===== config.mk =====
export PLATFORM = asap7
export DESIGN_NAME = multicycle_control
export DESIGN_NICKNAME = d
export VERILOG_FILES = /design/src/rtl/multicycle_control.sv
export SDC_FILE = /design/constraint.sdc
export NUM_CORES = 1
export LEC_CHECK = 0
export BUFFER_PORTS_ARGS = -buffer_cell BUFx2_ASAP7_75t_R
export CORE_MARGIN = 1.5
export CORE_UTILIZATION = 55
export CORNER = TC
export DETAILED_ROUTE_END_ITERATION = 10
export PLACE_DENSITY = 0.92
export SLEW_MARGIN = 15
export SYNTH_ARGS = -nofsm -noshare
export SYNTH_HDL_FRONTEND = slang
export SYNTH_SLANG_ARGS = --single-unit

===== constraint.sdc =====
# times in ps, capacitances in fF
create_clock -name CLK -period 380 [get_ports CLK]
set_input_delay 19 -clock CLK [delete_from_list [all_inputs] [get_ports CLK]]
set_output_delay 19 -clock CLK [all_outputs]
set_load 1 [all_outputs]

===== src/rtl/multicycle_control.sv =====
// multicycle_control: multicycle MIPS control FSM with memory wait/timeout, illegal-opcode pulse and retire counter
module multicycle_control #(
  parameter int MEM_TIMEOUT = 16,
  parameter int CNT_W       = 32
) (
  input  logic             CLK,
  input  logic             RESET,
  input  logic [5:0]       opcode,
  input  logic             Zero,
  input  logic             mem_ready,
  output logic             IorD,
  output logic             MemRead,
  output logic             MemWrite,
  output logic             IRWrite,
  output logic             RegDst,
  output logic             MemtoReg,
  output logic             RegWrite,
  output logic             ALUSrcA,
  output logic [1:0]       ALUSrcB,
  output logic [1:0]       ALUOp,
  output logic [1:0]       PCSource,
  output logic             PCWrite,
  output logic [3:0]       state,
  output logic             illegal_op,
  output logic             mem_timeout,
  output logic [CNT_W-1:0] instr_count
);
  typedef enum logic [3:0] {
    S_RST, S_FETCH, S_DECODE, S_MEM_ADDR, S_MEM_RD, S_MEM_WB, S_MEM_WR,
    S_R_EXEC, S_R_WB, S_BRANCH, S_JUMP, S_ADDI_EXEC, S_ADDI_WB
  } state_t;
  localparam logic [5:0] OP_R = 6'd0, OP_LW = 6'd35, OP_SW = 6'd43, OP_BEQ = 6'd4,
                         OP_BNE = 6'd5, OP_J = 6'd2, OP_ADDI = 6'd8;
  localparam int WW = $clog2(MEM_TIMEOUT + 1);
  state_t           r_state, w_next;
  logic [WW-1:0]    r_wait;
  logic             r_illegal, r_timeout;
  logic [CNT_W-1:0] r_count;
  logic             w_wait_st, w_to, w_illegal, w_retire;
  assign w_wait_st = r_state inside {S_FETCH, S_MEM_RD, S_MEM_WR};
  // timeout fires on the MEM_TIMEOUT-th consecutive not-ready cycle; a late ready wins
  assign w_to      = w_wait_st && !mem_ready && r_wait == WW'(MEM_TIMEOUT - 1);
  assign w_illegal = r_state == S_DECODE && w_next == S_FETCH;
  assign w_retire  = (r_state inside {S_MEM_WB, S_R_WB, S_BRANCH, S_JUMP, S_ADDI_WB}) ||
                     (r_state == S_MEM_WR && mem_ready);
  always_comb begin
    w_next = S_FETCH;
    case (r_state)
      S_FETCH:     w_next = mem_ready ? S_DECODE : S_FETCH;
      S_DECODE:    w_next = (opcode == OP_LW || opcode == OP_SW) ? S_MEM_ADDR :
                            opcode == OP_R ? S_R_EXEC :
                            (opcode == OP_BEQ || opcode == OP_BNE) ? S_BRANCH :
                            opcode == OP_J ? S_JUMP :
                            opcode == OP_ADDI ? S_ADDI_EXEC : S_FETCH;
      S_MEM_ADDR:  w_next = opcode == OP_LW ? S_MEM_RD : S_MEM_WR;
      S_MEM_RD:    w_next = mem_ready ? S_MEM_WB : w_to ? S_FETCH : S_MEM_RD;
      S_MEM_WR:    w_next = (mem_ready || w_to) ? S_FETCH : S_MEM_WR;
      S_R_EXEC:    w_next = S_R_WB;
      S_ADDI_EXEC: w_next = S_ADDI_WB;
      default:     w_next = S_FETCH;
    endcase
  end
  always_comb begin
    {IorD, MemRead, MemWrite, IRWrite, RegDst, MemtoReg, RegWrite, ALUSrcA} = 8'b0;
    ALUSrcB  = 2'b00;
    ALUOp    = 2'b00;
    PCSource = 2'b00;
    PCWrite  = 1'b0;
    case (r_state)
      S_FETCH: begin
        MemRead = 1'b1;
        ALUSrcB = 2'b01;
        IRWrite = mem_ready;
        PCWrite = mem_ready;
      end
      S_DECODE: ALUSrcB = 2'b11;
      S_MEM_ADDR, S_ADDI_EXEC: begin
        ALUSrcA = 1'b1;
        ALUSrcB = 2'b10;
      end
      S_MEM_RD: begin
        MemRead = 1'b1;
        IorD    = 1'b1;
      end
      S_MEM_WB: begin
        RegWrite = 1'b1;
        MemtoReg = 1'b1;
      end
      S_MEM_WR: begin
        MemWrite = 1'b1;
        IorD     = 1'b1;
      end
      S_R_EXEC: begin
        ALUSrcA = 1'b1;
        ALUOp   = 2'b10;
      end
      S_R_WB: begin
        RegDst   = 1'b1;
        RegWrite = 1'b1;
      end
      S_BRANCH: begin
        ALUSrcA  = 1'b1;
        ALUOp    = 2'b01;
        PCSource = 2'b01;
        PCWrite  = opcode == OP_BEQ ? Zero : ~Zero;
      end
      S_JUMP: begin
        PCSource = 2'b10;
        PCWrite  = 1'b1;
      end
      S_ADDI_WB: RegWrite = 1'b1;
      default: ;
    endcase
  end
  always_ff @(posedge CLK or posedge RESET) begin
    if (RESET) begin
      r_state   <= S_RST;
      r_wait    <= '0;
      r_illegal <= 1'b0;
      r_timeout <= 1'b0;
      r_count   <= '0;
    end else begin
      r_state   <= w_next;
      r_wait    <= (w_next != r_state || w_to) ? '0 : (w_wait_st && !mem_ready) ? r_wait + 1'b1 : r_wait;
      r_illegal <= w_illegal;
      r_timeout <= w_to;
      r_count   <= r_count + CNT_W'(w_retire);
    end
  end
  assign state       = r_state;
  assign illegal_op  = r_illegal;
  assign mem_timeout = r_timeout;
  assign instr_count = r_count;
endmodule


### Word-level counts from Yosys, hierarchy flattened

Cells that the tools add are included.
W data, S select, Z words.

| cells by class | value |
|---|---|
| $add $sub $neg | 2 |
| equality and inequality tests | 21 |
| mux-type cells | 26 |
| bitwise logic cells | 1 |
| reductions and logical operators | 19 |

Operator list:

| kind | count |
|---|---|
| $add A32 B1 Y32 | 1 |
| $pmux W4 S7 | 1 |
| $eq A4 B4 Y1 const B | 5 |
| $mux W4 | 5 |
| $eq A4 B3 Y1 const B | 4 |
| $eq A6 B3 Y1 const B | 2 |
| $eq A6 B6 Y1 const B | 2 |
| $mux W5 | 2 |
| $mux W1 | 9 |
| $mux W3 | 3 |
| $eq A4 B1 Y1 const B | 2 |
| $eq A4 B2 Y1 const B | 2 |
| $pmux W2 S2 | 2 |
| $eq A6 B2 Y1 const B | 1 |
| $eq A6 B4 Y1 const B | 1 |
| $logic_not A6 Y1 | 1 |
| $pmux W2 S3 | 1 |
| $reduce_or A2 Y1 | 3 |
| $add A5 B1 Y5 const B | 1 |
| $eq A5 B4 Y1 const B | 1 |
| $logic_or A1 B1 Y1 | 5 |
| $reduce_bool A5 Y1 | 1 |
| $logic_and A1 B1 Y1 | 4 |
| $mux W2 | 2 |
| 8 further kinds | 8 |

| storage, ports and cells | value |
|---|---|
| flip-flop bits (word level) | 43 |
| bits of input ports | 10 |
| word-level logic and storage cells | 74 |

### Depth between registers and ports, before layout

Gate-level depths: netlist of the first run.

| logic depth | value |
|---|---|
| word-level depth | 10 |
| mapped depth | 8 |
| mapped depth without buffers | 6 |

### Worst setup path before layout of the first run

OpenSTA, ideal clock, no wires.

| timing path | value |
|---|---|
| kind | register to register |
| start | register r_count[14], in the netlist instr_count[14] |
| end | register r_count[29], in the netlist instr_count[29] |
| setup time | 28.6 ps |
| data arrival time | 290.5 ps |
| data required time | 351.4 ps |
| setup slack | 60.9 ps |
| cell stages (with the launch flop) | 7 |
| path buffers | 0 |
| clock period less this slack | 319.1 ps |
| cell sequence | DFFASRHQNx1 OR4x1 OR3x1 OR4x2 NOR2x2 AND5x1 XNOR2x1 |

| on the way | value |
|---|---|
| word-level cells in the longest chain between the ends | 1 |

RTL lines:

| element | line | RTL |
|---|---|---|
| start: declaration | 38 | `logic [CNT_W-1:0] r_count;` |
| start signal: assignment | 127 | `r_count <= r_count + CNT_W'(w_retire);` |
| $add A32 B1 Y32 | 127 |  |

No other way between the ends.
A chain may end at the register's enable or synchronous reset.

### Worst setup path in the final report of the first run

Same ends and word-level chain as after synthesis.

==> reports/qor.yml, run 1 <==
status:
  status: "complete, no violations"
die:
  die_area_um2: 131
  chipWidth_um: 11.4
  die_h_um: 11.4
  coreArea_um2: 67.8
  initial_core_util_pct: 57.7
  rows: 30
  num_io_pins: 63
synth:
  yosysTopAreaCellShare_pct: 41.7
  synth_compound_area_share_pct: 9.88
  synth_simple_gate_area_share_pct: 25.4
  yosys-top-cells-area: "DFFASRHQNx1 (42%), XNOR2x2 (9.4%), OR3x1 (5.6%)"
  yosys_warnings: 1
  syn-cell-area_um2: 39.1
  synth_comb_area_leader: "simple AND/OR/NAND/NOR gates"
  synthArstFlopShare_pct: 100
  synthFlopType: "DFFASRHQNx1"
  avgSynthCellArea_um2: 0.142
  synth-adder-area-share_pct: 0.335
  synth_top_area_cell: "DFFASRHQNx1"
  ys_seq_elements: 43
  synth-xor-area-share_pct: 14.7
  yosysSeqAreaShare_pct: 41.7
  synth_cells: 276
  yosys.cell_types.count: 38
cells_and_area:
  diodes: 0
  num-nets-final: 393
  utilization_pct: 70.3
  drive_gt1_share_pct: 37.0
  layout_commonest_cell: "BUFx2"
  final_cell_mix: "BUFx2 (69), INVx1 (45), DFFASRHQNx1 (43), TIEHIx1 (43), OR3x1 (25)"
  area_growth_pct: 21.8
setup_path:
  cp_max_fo: 5
  reg2regPathDepth: 6
  r2r_start: "instr_count[14]"
  crit_required_ps: 419
  r2r_setup_slack_ps: 46
  worst_r2r_endpoint: "instr_count[29]"
  crit_start: "instr_count[14]"
  startpoint_type: "flop"
  crit_path_end_kind: "flop"
  critical_path_class: "reg2reg"
  cp-endpoint: "instr_count[29]"
  arrival_ps: 374
clock_network:
  cts_tree: "done"
  clk_path_buf_depth: 2
  insertion_delay_ps: 55
  path_clk_slew_ps: 41
  post_cts_resized: 0
  clockRootBuffer: "BUFx2"
  htreeDepth: 2
  cts_buffers: 5
  cts.sinks: 43
sta:
  hold_viol_final: 0
  hold_ws_ps: 7.03
  tns_ps: 0
  slew_viol_final: 0
  fmax_mhz: 2990
  slew_headroom_pct: 48.7
  rsz0062_at_grt: "no"
  fin_skew_ps: 5.26
  finalWorstSetupSlack_ps: 45.9
  fin_crit_ps: 334
  fin_crit_sh_pct: 87.9
  worstMarginPinSlew_ps: 164
  finalSetupViolations: 0
pwr:
  p_switching_w: 0.000264
  power_frac_comb_pct: 54.4
  power.density_mw_per_mm2: 13600
  leakagePower_nw: 35.8
  ir_drop_mv: 3.34
  p_int_w: 0.000386
  pwr-share-clk_pct: 11.1
  sw_frac_of_total_pct: 40.6
  seqPwrFrac_pct: 34.5
placed_design:
  hpwl_um: 637
  io_buffers: 62
  place.gp.congestion: 0.552
  dp_slack_ps: 47.9
route:
  m3_length_um: 409
  route.detailed.drc: 0
  ant_nets: 0
  viasPerCell: 6.52
  wl_m2_um: 273
  wl_m4_um: 85
  wl_per_cell_um: 1.77
  num_vias: 2896
  dr.pass1.iters: 3
  drtIter0Drc: 126
  wl_um: 786
global_route:
  grt_pass1_vias: 2742
  grt_util_all_layers_pct: 7.36
  grt.overflow.total: 0
  grt_max_degree: 25
  grt_pass1_wl_mm: 1.31
job:
  drv_cap: 0
hold_path:
  hold_path_class: "in2reg"
-- power by group through the flow --
stage / Combinational [W] / Sequential [W] / Clock [W]
after CTS: 0.000356 / 0.000224 / 0.0000728
final: 0.000354 / 0.000224 / 0.0000721
after floorplan: 0.000274 / 0.000217 / 0
after detailed placement: 0.000354 / 0.000229 / 0
after global routing: 0.000372 / 0.000228 / 0.0000770
after global placement: 0.000348 / 0.000227 / 0
-- area by class of cell --
class | count | area (um^2)
tap | 60 | 1.75
timing repair buffer | 70 | 5.21
inverter | 47 | 2.10
sequential | 43 | 16.3
fill | 353 | 20.1
clock inverter | 1 | 0.0875
tie | 43 | 1.88
multi-input combinational | 173 | 19.7
clock buffer | 7 | 0.642
-- cells by family (layout without fill, tap and decap cells) --
logic type,Yosys count,count (layout)
AOI/OAI and AO/OA,32,32
xor gates and xnor gates,35,35
adders and majority gates,1,1
buffers and inverters,59,125
DFF,43,43
other,1,43
and+or+nand+nor,105,105
-- critical path: stages (launching register included) --
cell         delay (ps)
DFFASRHQNx1          80
OR4x1                50
OR3x1                42
OR4x2                59
NOR2x2               17
AND5x1               46
XNOR2x1              23
-- cells in the mapped netlist, types with 3 or more instances --
cell,n
XNOR2x2,23
AND4x1,3
BUFx3,5
AND2x2,19
NOR2x1,5
NAND2x1,6
INVx1,45
OA21x2,5
OR4x1,16
AND5x1,4
DFFASRHQNx1,43
OR5x1,4
OR3x1,25
AO21x1,8
BUFx2,6
AND3x1,13
AOI21x1,3
OAI21x1,6
XNOR2x1,10
OR2x2,6
-- routing by layer --
metal,vias to the layer above,track usage [%],part of all wire (%)
M1,1072,-,-
M2,1571,16.1,35
M3,221,15.8,52
M4,32,2.39,11
M5,0,1.42,2.0
M6,0,0,0
M7,-,0,0
-- worst min path at each step --
stage,from,endpoint,slack [ps],depth (start not counted)
final,mem_ready,state[2],7,3
after floorplan,mem_ready,state[2],41,2
after global placement,RESET,instr_count[5],61,2
after detailed placement,RESET,instr_count[5],63,2
after global routing,mem_ready,state[2],3,3
after CTS,mem_ready,state[2],4,3
-- timing repair --
item | 4_1_cts | 5_1_grt
endpoints found under the hold margin | 19 | 0
hold buffers | 1 | 0
setup buffers | 0 | 0
-- registers in the layout (all words and copies together) (netlist names) --
| name | flops |
|---|---|
| state | 4 |
| r_wait | 5 |
| mem_timeout | 1 |
| instr_count | 32 |
| illegal_op | 1 |
-- metrics by stage --
| stage | area, um^2 | power (W) | instances |
|---|---|---|---|
| after global routing | 47.6 | 0.000676 | 444 |
| after floorplan | 41.0 | 0.000492 | 318 |
| after CTS | 47.6 | 0.000653 | 444 |
| after detailed placement | 46.8 | 0.000583 | 435 |
| after global placement | 46.8 | 0.000576 | 435 |
| final | 47.6 | 0.000650 | 444 |
(Power assumes the default switching activity.)
==> inputs of run 2 (changes only) <==
- CTS_BUF_LIST: default -> BUFx4_ASAP7_75t_R
==> run 2 against run 1 <==
  * Wire length is 1.0% lower
  * Die area stayed put
  * Sequential power hardly changed
  * First-iteration DRC count is 2.4% higher
  * Highest routed layer unchanged
  * Sequential share of layout area hardly changed
  * Maximum frequency is 1.1% higher
  * Global-route usage hardly changed
  * Critical path type unchanged
  * Clock power is 3.1% higher
==> reports/qor.yml, run 2 (same netlist as run 1, synthesis figures left out) <==
hold_path:
  hold_path_class: "in2reg"  # unchanged
clock_network:
  cts.sinks: 43  # unchanged
  post_cts_resized: 0  # unchanged
  cts_tree: "done"  # unchanged
  cts_setup_buffers: 0  # unchanged
  clockRootBuffer: "BUFx4"  # was BUFx2
  insertion_delay_ps: 56  # was 55 ps
  cts_buffers: 5  # unchanged
  htreeDepth: 2  # unchanged
  clk_path_buf_depth: 2  # unchanged
  path_clk_slew_ps: 25  # was 41 ps
sta:
  hold_viol_final: 0  # unchanged
  tns_ps: 0  # unchanged
  worstMarginPinSlew_ps: 164  # about the same
  fin_crit_sh_pct: 87.0  # was 87.9%
  rsz0062_at_grt: "no"  # unchanged
  finalWorstSetupSlack_ps: 49.5  # was 45.9 ps
  slew_headroom_pct: 48.6  # was 48.7%
  fin_crit_ps: 331  # was 334 ps
  finalSetupViolations: 0  # unchanged
  fin_skew_ps: 3.35  # was 5.26 ps
  slew_viol_final: 0  # unchanged
  fmax_mhz: 3030  # was 2990 MHz
job:
  drv_cap: 0  # unchanged
route:
  viasPerCell: 6.46  # was 6.52
  ant_nets: 0  # unchanged
  num_vias: 2870  # was 2,896
  m3_length_um: 404  # was 409 um
  dr.pass1.iters: 4  # was 3
  route.detailed.drc: 0  # unchanged
  wl_m4_um: 86  # was 85 um
  drtIter0Drc: 129  # was 126
  wl_m2_um: 271  # was 273 um
  wl_um: 778  # was 786 um
  wl_per_cell_um: 1.75  # was 1.77 um
placed_design:
  dp_slack_ps: 47.9  # unchanged
  hpwl_um: 637  # unchanged
  place_area_um2: 46.8  # unchanged
  io_buffers: 62  # unchanged
  place.gp.congestion: 0.552  # unchanged
setup_path:
  crit_path_max_incr_delay_ps: 75  # was 80 ps
  arrival_ps: 371  # was 374 ps
  cp_top_family: "simple AND/OR/NAND/NOR gates"  # unchanged
  critical_path_class: "reg2reg"  # unchanged
  path_buf_inv: 0  # unchanged
  crit_chain: "OR4x1, OR3x1, OR4x2, NOR2x2, AND5x1, XNOR2x1"  # unchanged
  crit_required_ps: 420  # was 419 ps
  startpoint_type: "flop"  # unchanged
  slowest_stage: "DFFASRHQNx1"  # unchanged
  cp_max_fo: 5  # unchanged
  crit_path_end_kind: "flop"  # unchanged
cells_and_area:
  diodes: 0  # unchanged
  largest_reg_flops: 32  # unchanged
  layout_commonest_cell: "BUFx2"  # unchanged
  num-nets-final: 393  # unchanged
  drive_gt1_share_pct: 37.0  # unchanged
  final_cell_mix: "BUFx2 (63), INVx1 (45), DFFASRHQNx1 (43), TIEHIx1 (43), OR3x1 (25)"  # was BUFx2 (69), INVx1 (45), DFFASRHQNx1 (43), TIEHIx1 (43), OR3x1 (25)
  postLayoutCellArea_um2: 47.7  # was 47.6 um^2
  utilization_pct: 70.3  # about the same
  area_growth_pct: 21.9  # was 21.8%
die:
  initial_core_util_pct: 57.7  # unchanged
  num_io_pins: 63  # unchanged
  rows: 30  # unchanged
  die_h_um: 11.4  # unchanged
  die_area_um2: 131  # unchanged
  chipWidth_um: 11.4  # unchanged
  coreArea_um2: 67.8  # unchanged
global_route:
  grt_pass1_wl_mm: 1.31  # about the same
  grt_pass1_vias: 2743  # was 2,742
  grt.overflow.total: 0  # unchanged
  grt_max_degree: 25  # unchanged
  grt_util_all_layers_pct: 7.35  # was 7.36%
pwr:
  p_int_w: 0.000389  # was 0.000386 W
  ir_drop_mv: 3.44  # was 3.34 mV
  pwr-share-clk_pct: 11.4  # was 11.1%
  seqPwrFrac_pct: 34.5  # about the same
  power_frac_comb_pct: 54.1  # was 54.4%
  leakagePower_nw: 35.9  # was 35.8 nW
  p_switching_w: 0.000263  # was 0.000264 W
  sw_frac_of_total_pct: 40.3  # was 40.6%
  power.density_mw_per_mm2: 13700  # was 13,600 mW/mm^2
status:
  status: "complete, no violations"  # unchanged
-- run 2: what timing repair did --
| item | CTS | global route |
|---|---|---|
| hold endpoints to repair | 9 | 0 |
| hold buffers | 1 | 0 |
| endpoints found under the setup margin | 0 | 0 |
-- run 2: metrics by stage --
| stage | std cells | hold WS, ps | power [W] |
|---|---|---|---|
| after detailed placement | 435 | 62.6 | 0.000583 |
| after CTS | 444 | 7.71 | 0.000656 |
| after floorplan | 318 | 41.3 | 0.000492 |
| after global placement | 435 | 60.6 | 0.000576 |
| after global routing | 444 | 8.06 | 0.000679 |
| final | 444 | 10.1 | 0.000652 |
-- run 2: metal layers --
| metal | vias up | global-route usage, % | share of wire [%] |
|---|---|---|---|
| M2 | 1557 | 16.1 | 35 |
| M1 | 1072 | - | - |
| M3 | 210 | 15.7 | 52 |
| M6 | 0 | 0 | 0 |
| M5 | 0 | 1.33 | 2.1 |
| M4 | 31 | 2.48 | 11 |
| M7 | - | 0 | 0 |
-- run 2: final cells by class --
| type | count | area, um^2 |
|---|---|---|
| fill | 352 | 20.1 |
| clock buffer | 6 | 0.612 |
| clock inverter | 2 | 0.146 |
| tie | 43 | 1.88 |
| sequential | 43 | 16.3 |
| inverter | 47 | 2.10 |
| tap | 60 | 1.75 |
| multi-input combinational | 173 | 19.7 |
| timing repair buffer | 70 | 5.21 |
-- run 2: power groups by stage --
stage	Combinational [W]	Clock (W)	Sequential, W
detailed placement	0.000354	0	0.000229
finish	0.000353	0.0000743	0.000225
global placement	0.000348	0	0.000227
global route	0.000372	0.0000792	0.000229
CTS	0.000356	0.0000750	0.000225
floorplan	0.000274	0	0.000217
-- run 2: worst register-to-register path, delay by kind of cell (launching register included) --
kind                      cells  stage delay, ps
and+or+nand+nor               5             216
DFF                           1              75
xor gates and xnor gates      1              24
-- run 2: final timing paths --
kind                                 start               to  slack [ps]  cells past startpoint
min reg2reg                instr_count[29]  instr_count[29]          64                      1
min in group asynchronous            RESET   instr_count[5]          15                      3
max                        instr_count[14]  instr_count[29]          49                      6
min                              mem_ready         state[2]          10                      3
max reg2reg                instr_count[14]  instr_count[29]          49                      6
max in group asynchronous            RESET  instr_count[24]         256                      4
==> inputs of run 3 (changes only) <==
- CTS_BUF_LIST: BUFx4_ASAP7_75t_R -> BUFx8_ASAP7_75t_R
- MAX_ROUTING_LAYER: default -> M5
- RECOVER_POWER: default -> 100
==> run 3 against run 2 <==
  * Sequential power barely moved
  * Combinational power fell by 1%
  * Sequential share of layout area barely moved
  * Critical endpoint is now instr_count[17]
  * Highest routed layer unchanged
==> reports/qor.yml, run 3 (same netlist as run 1, synthesis figures left out) <==
clock_network:
  post_cts_resized: 0  # unchanged
  clockRootBuffer: "BUFx8"  # was BUFx4
  clk_path_buf_depth: 2  # unchanged
  htreeDepth: 2  # unchanged
  cts-hold-fix-buffers: 0  # was 1
  cts_setup_buffers: 0  # unchanged
  insertion_delay_ps: 48  # was 56 ps
  path_clk_slew_ps: 17  # was 25 ps
  cts.sinks: 43  # unchanged
  cts_buffers: 5  # unchanged
  cts_tree: "done"  # unchanged
setup_path:
  arrival_ps: 363  # was 371 ps
  crit_required_ps: 411  # was 420 ps
  cp_max_fo: 12  # was 5
  path_buf_inv: 2  # was 0
  crit_chain: "BUFx2, INVx1, AND3x1, OAI21x1, AO21x1, OR5x1, XNOR2x2"  # was OR4x1, OR3x1, OR4x2, NOR2x2, AND5x1, XNOR2x1
  startpoint_type: "flop"  # unchanged
  crit_path_max_incr_delay_ps: 66  # was 75 ps
  crit_path_end_kind: "flop"  # unchanged
  crit_start: "state[1]"  # was instr_count[14]
  critical_path_class: "reg2reg"  # unchanged
  cp_top_family: "simple AND/OR/NAND/NOR gates"  # unchanged
  r2r_start: "state[1]"  # was instr_count[14]
  slowest_stage: "DFFASRHQNx1"  # unchanged
sta:
  tns_ps: 0  # unchanged
  fin_skew_ps: 2.66  # was 3.35 ps
  finalSetupViolations: 0  # unchanged
  fmax_mhz: 3010  # was 3030 MHz
  hold_viol_final: 0  # unchanged
  slew_headroom_pct: 48.0  # was 48.6%
  finalWorstSetupSlack_ps: 48.1  # was 49.5 ps
  fin_crit_sh_pct: 87.3  # was 87.0%
  fin_crit_ps: 332  # was 331 ps
  rsz0062_at_grt: "no"  # unchanged
  slew_viol_final: 0  # unchanged
  worstMarginPinSlew_ps: 166  # was 164 ps
  hold_ws_ps: 7.37  # was 10.1 ps
pwr:
  power_w: 0.000664  # was 0.000652 W
  leakagePower_nw: 35.9  # about the same
  power.density_mw_per_mm2: 13900  # was 13,700 mW/mm^2
  ir_drop_mv: 3.54  # was 3.44 mV
cells_and_area:
  layout_commonest_cell: "BUFx2"  # unchanged
  final_cell_mix: "BUFx2 (67), INVx1 (48), DFFASRHQNx1 (43), TIEHIx1 (43), OR3x1 (25)"  # was BUFx2 (63), INVx1 (45), DFFASRHQNx1 (43), TIEHIx1 (43), OR3x1 (25)
  largest_reg_flops: 32  # unchanged
  num-nets-final: 392  # was 393
  area_growth_pct: 21.8  # was 21.9%
  diodes: 0  # unchanged
  multi_input_area_um2: 19.6  # was 19.7 um^2
  final.fill_count: 349  # was 352
  seq_area_um2: 16.3  # unchanged
  drive_gt1_share_pct: 35.6  # was 37.0%
  fin_cells: 442  # was 444
global_route:
  grt_pass1_vias: 2688  # was 2,743
  grt_util_all_layers_pct: 9.52  # was 7.35%
  grt_max_degree: 25  # unchanged
  grt_pass1_wl_mm: 1.30  # was 1.31 mm
  grt.overflow.total: 0  # unchanged
die:
  coreArea_um2: 67.8  # unchanged
  chipWidth_um: 11.4  # unchanged
  die_h_um: 11.4  # unchanged
  initial_core_util_pct: 57.7  # unchanged
  rows: 30  # unchanged
  num_io_pins: 63  # unchanged
  die_area_um2: 131  # unchanged
route:
  num_vias: 2821  # was 2,870
  dr.pass1.iters: 4  # unchanged
  route.detailed.drc: 0  # unchanged
  wl_per_cell_um: 1.78  # was 1.75 um
  wl_um: 787  # was 778 um
  drtIter0Drc: 145  # was 129
  viasPerCell: 6.38  # was 6.46
  ant_nets: 0  # unchanged
placed_design:
  dp_slack_ps: 50.8  # was 47.9 ps
  place.gp.congestion: 0.592  # was 0.552
  dp_cells: 435  # unchanged
  io_buffers: 62  # unchanged
  hpwl_um: 638  # was 637 um
job:
  drv_cap: 0  # unchanged
hold_path:
  hold_path_class: "in2async"  # was in2reg
status:
  status: "complete, no violations"  # unchanged
## run 3: cell types whose count changed in the layout (fill, tap and decap cells not counted), sizes merged
cell,change
BUF,-2
## run 3: per-layer routing
layer  up-vias  global-route usage, %  wire length, um
M7           -                      -                0
M2        1538                   16.7              289
M5           0                   2.03               29
M6           0                      -                0
M1        1069                      -                -
M4          34                   2.03               73
M3         180                   14.8              394
## run 3: worst paths after layout
kind	cells after the start	end	slack, ps
worst min-delay path	2	instr_count[4]	7
worst min register to register	1	instr_count[29]	65
worst max-delay path	7	instr_count[17]	48
max in group asynchronous	3	instr_count[1]	245
worst max register to register	7	instr_count[17]	48
min in group CLK	4	state[0]	24
## run 3: stage by stage
step / utilization (%) / instance area (um^2)
2_1_floorplan: - / 41.0
3_3_place_gp: 69.1 / 46.8
3_5_place_dp: 69.1 / 46.8
4_1_cts: 70.6 / 47.8
5_1_grt: 70.3 / 47.7
6_report: 70.3 / 47.7
## run 3: area by class of cell
class                           instances  share of cell area [%]
Multi-Input combinational cell        173                    41.2
Sequential cell                        43                    34.2
Timing Repair Buffer                   69                    10.6
Inverter                               47                    4.31
Tie cell                               43                    3.95
Tap cell                               60                    3.67
Clock buffer                            5                    1.84
Clock inverter                          2                   0.245
## run 3: power breakdown
group	leakage, nW	internal [W]	switching [W]	total (W)
Clock	1.30	0.0000465	0.0000428	0.0000893
Combinational	26.6	0.000174	0.000175	0.000349
Sequential	8.00	0.000183	0.0000425	0.000226
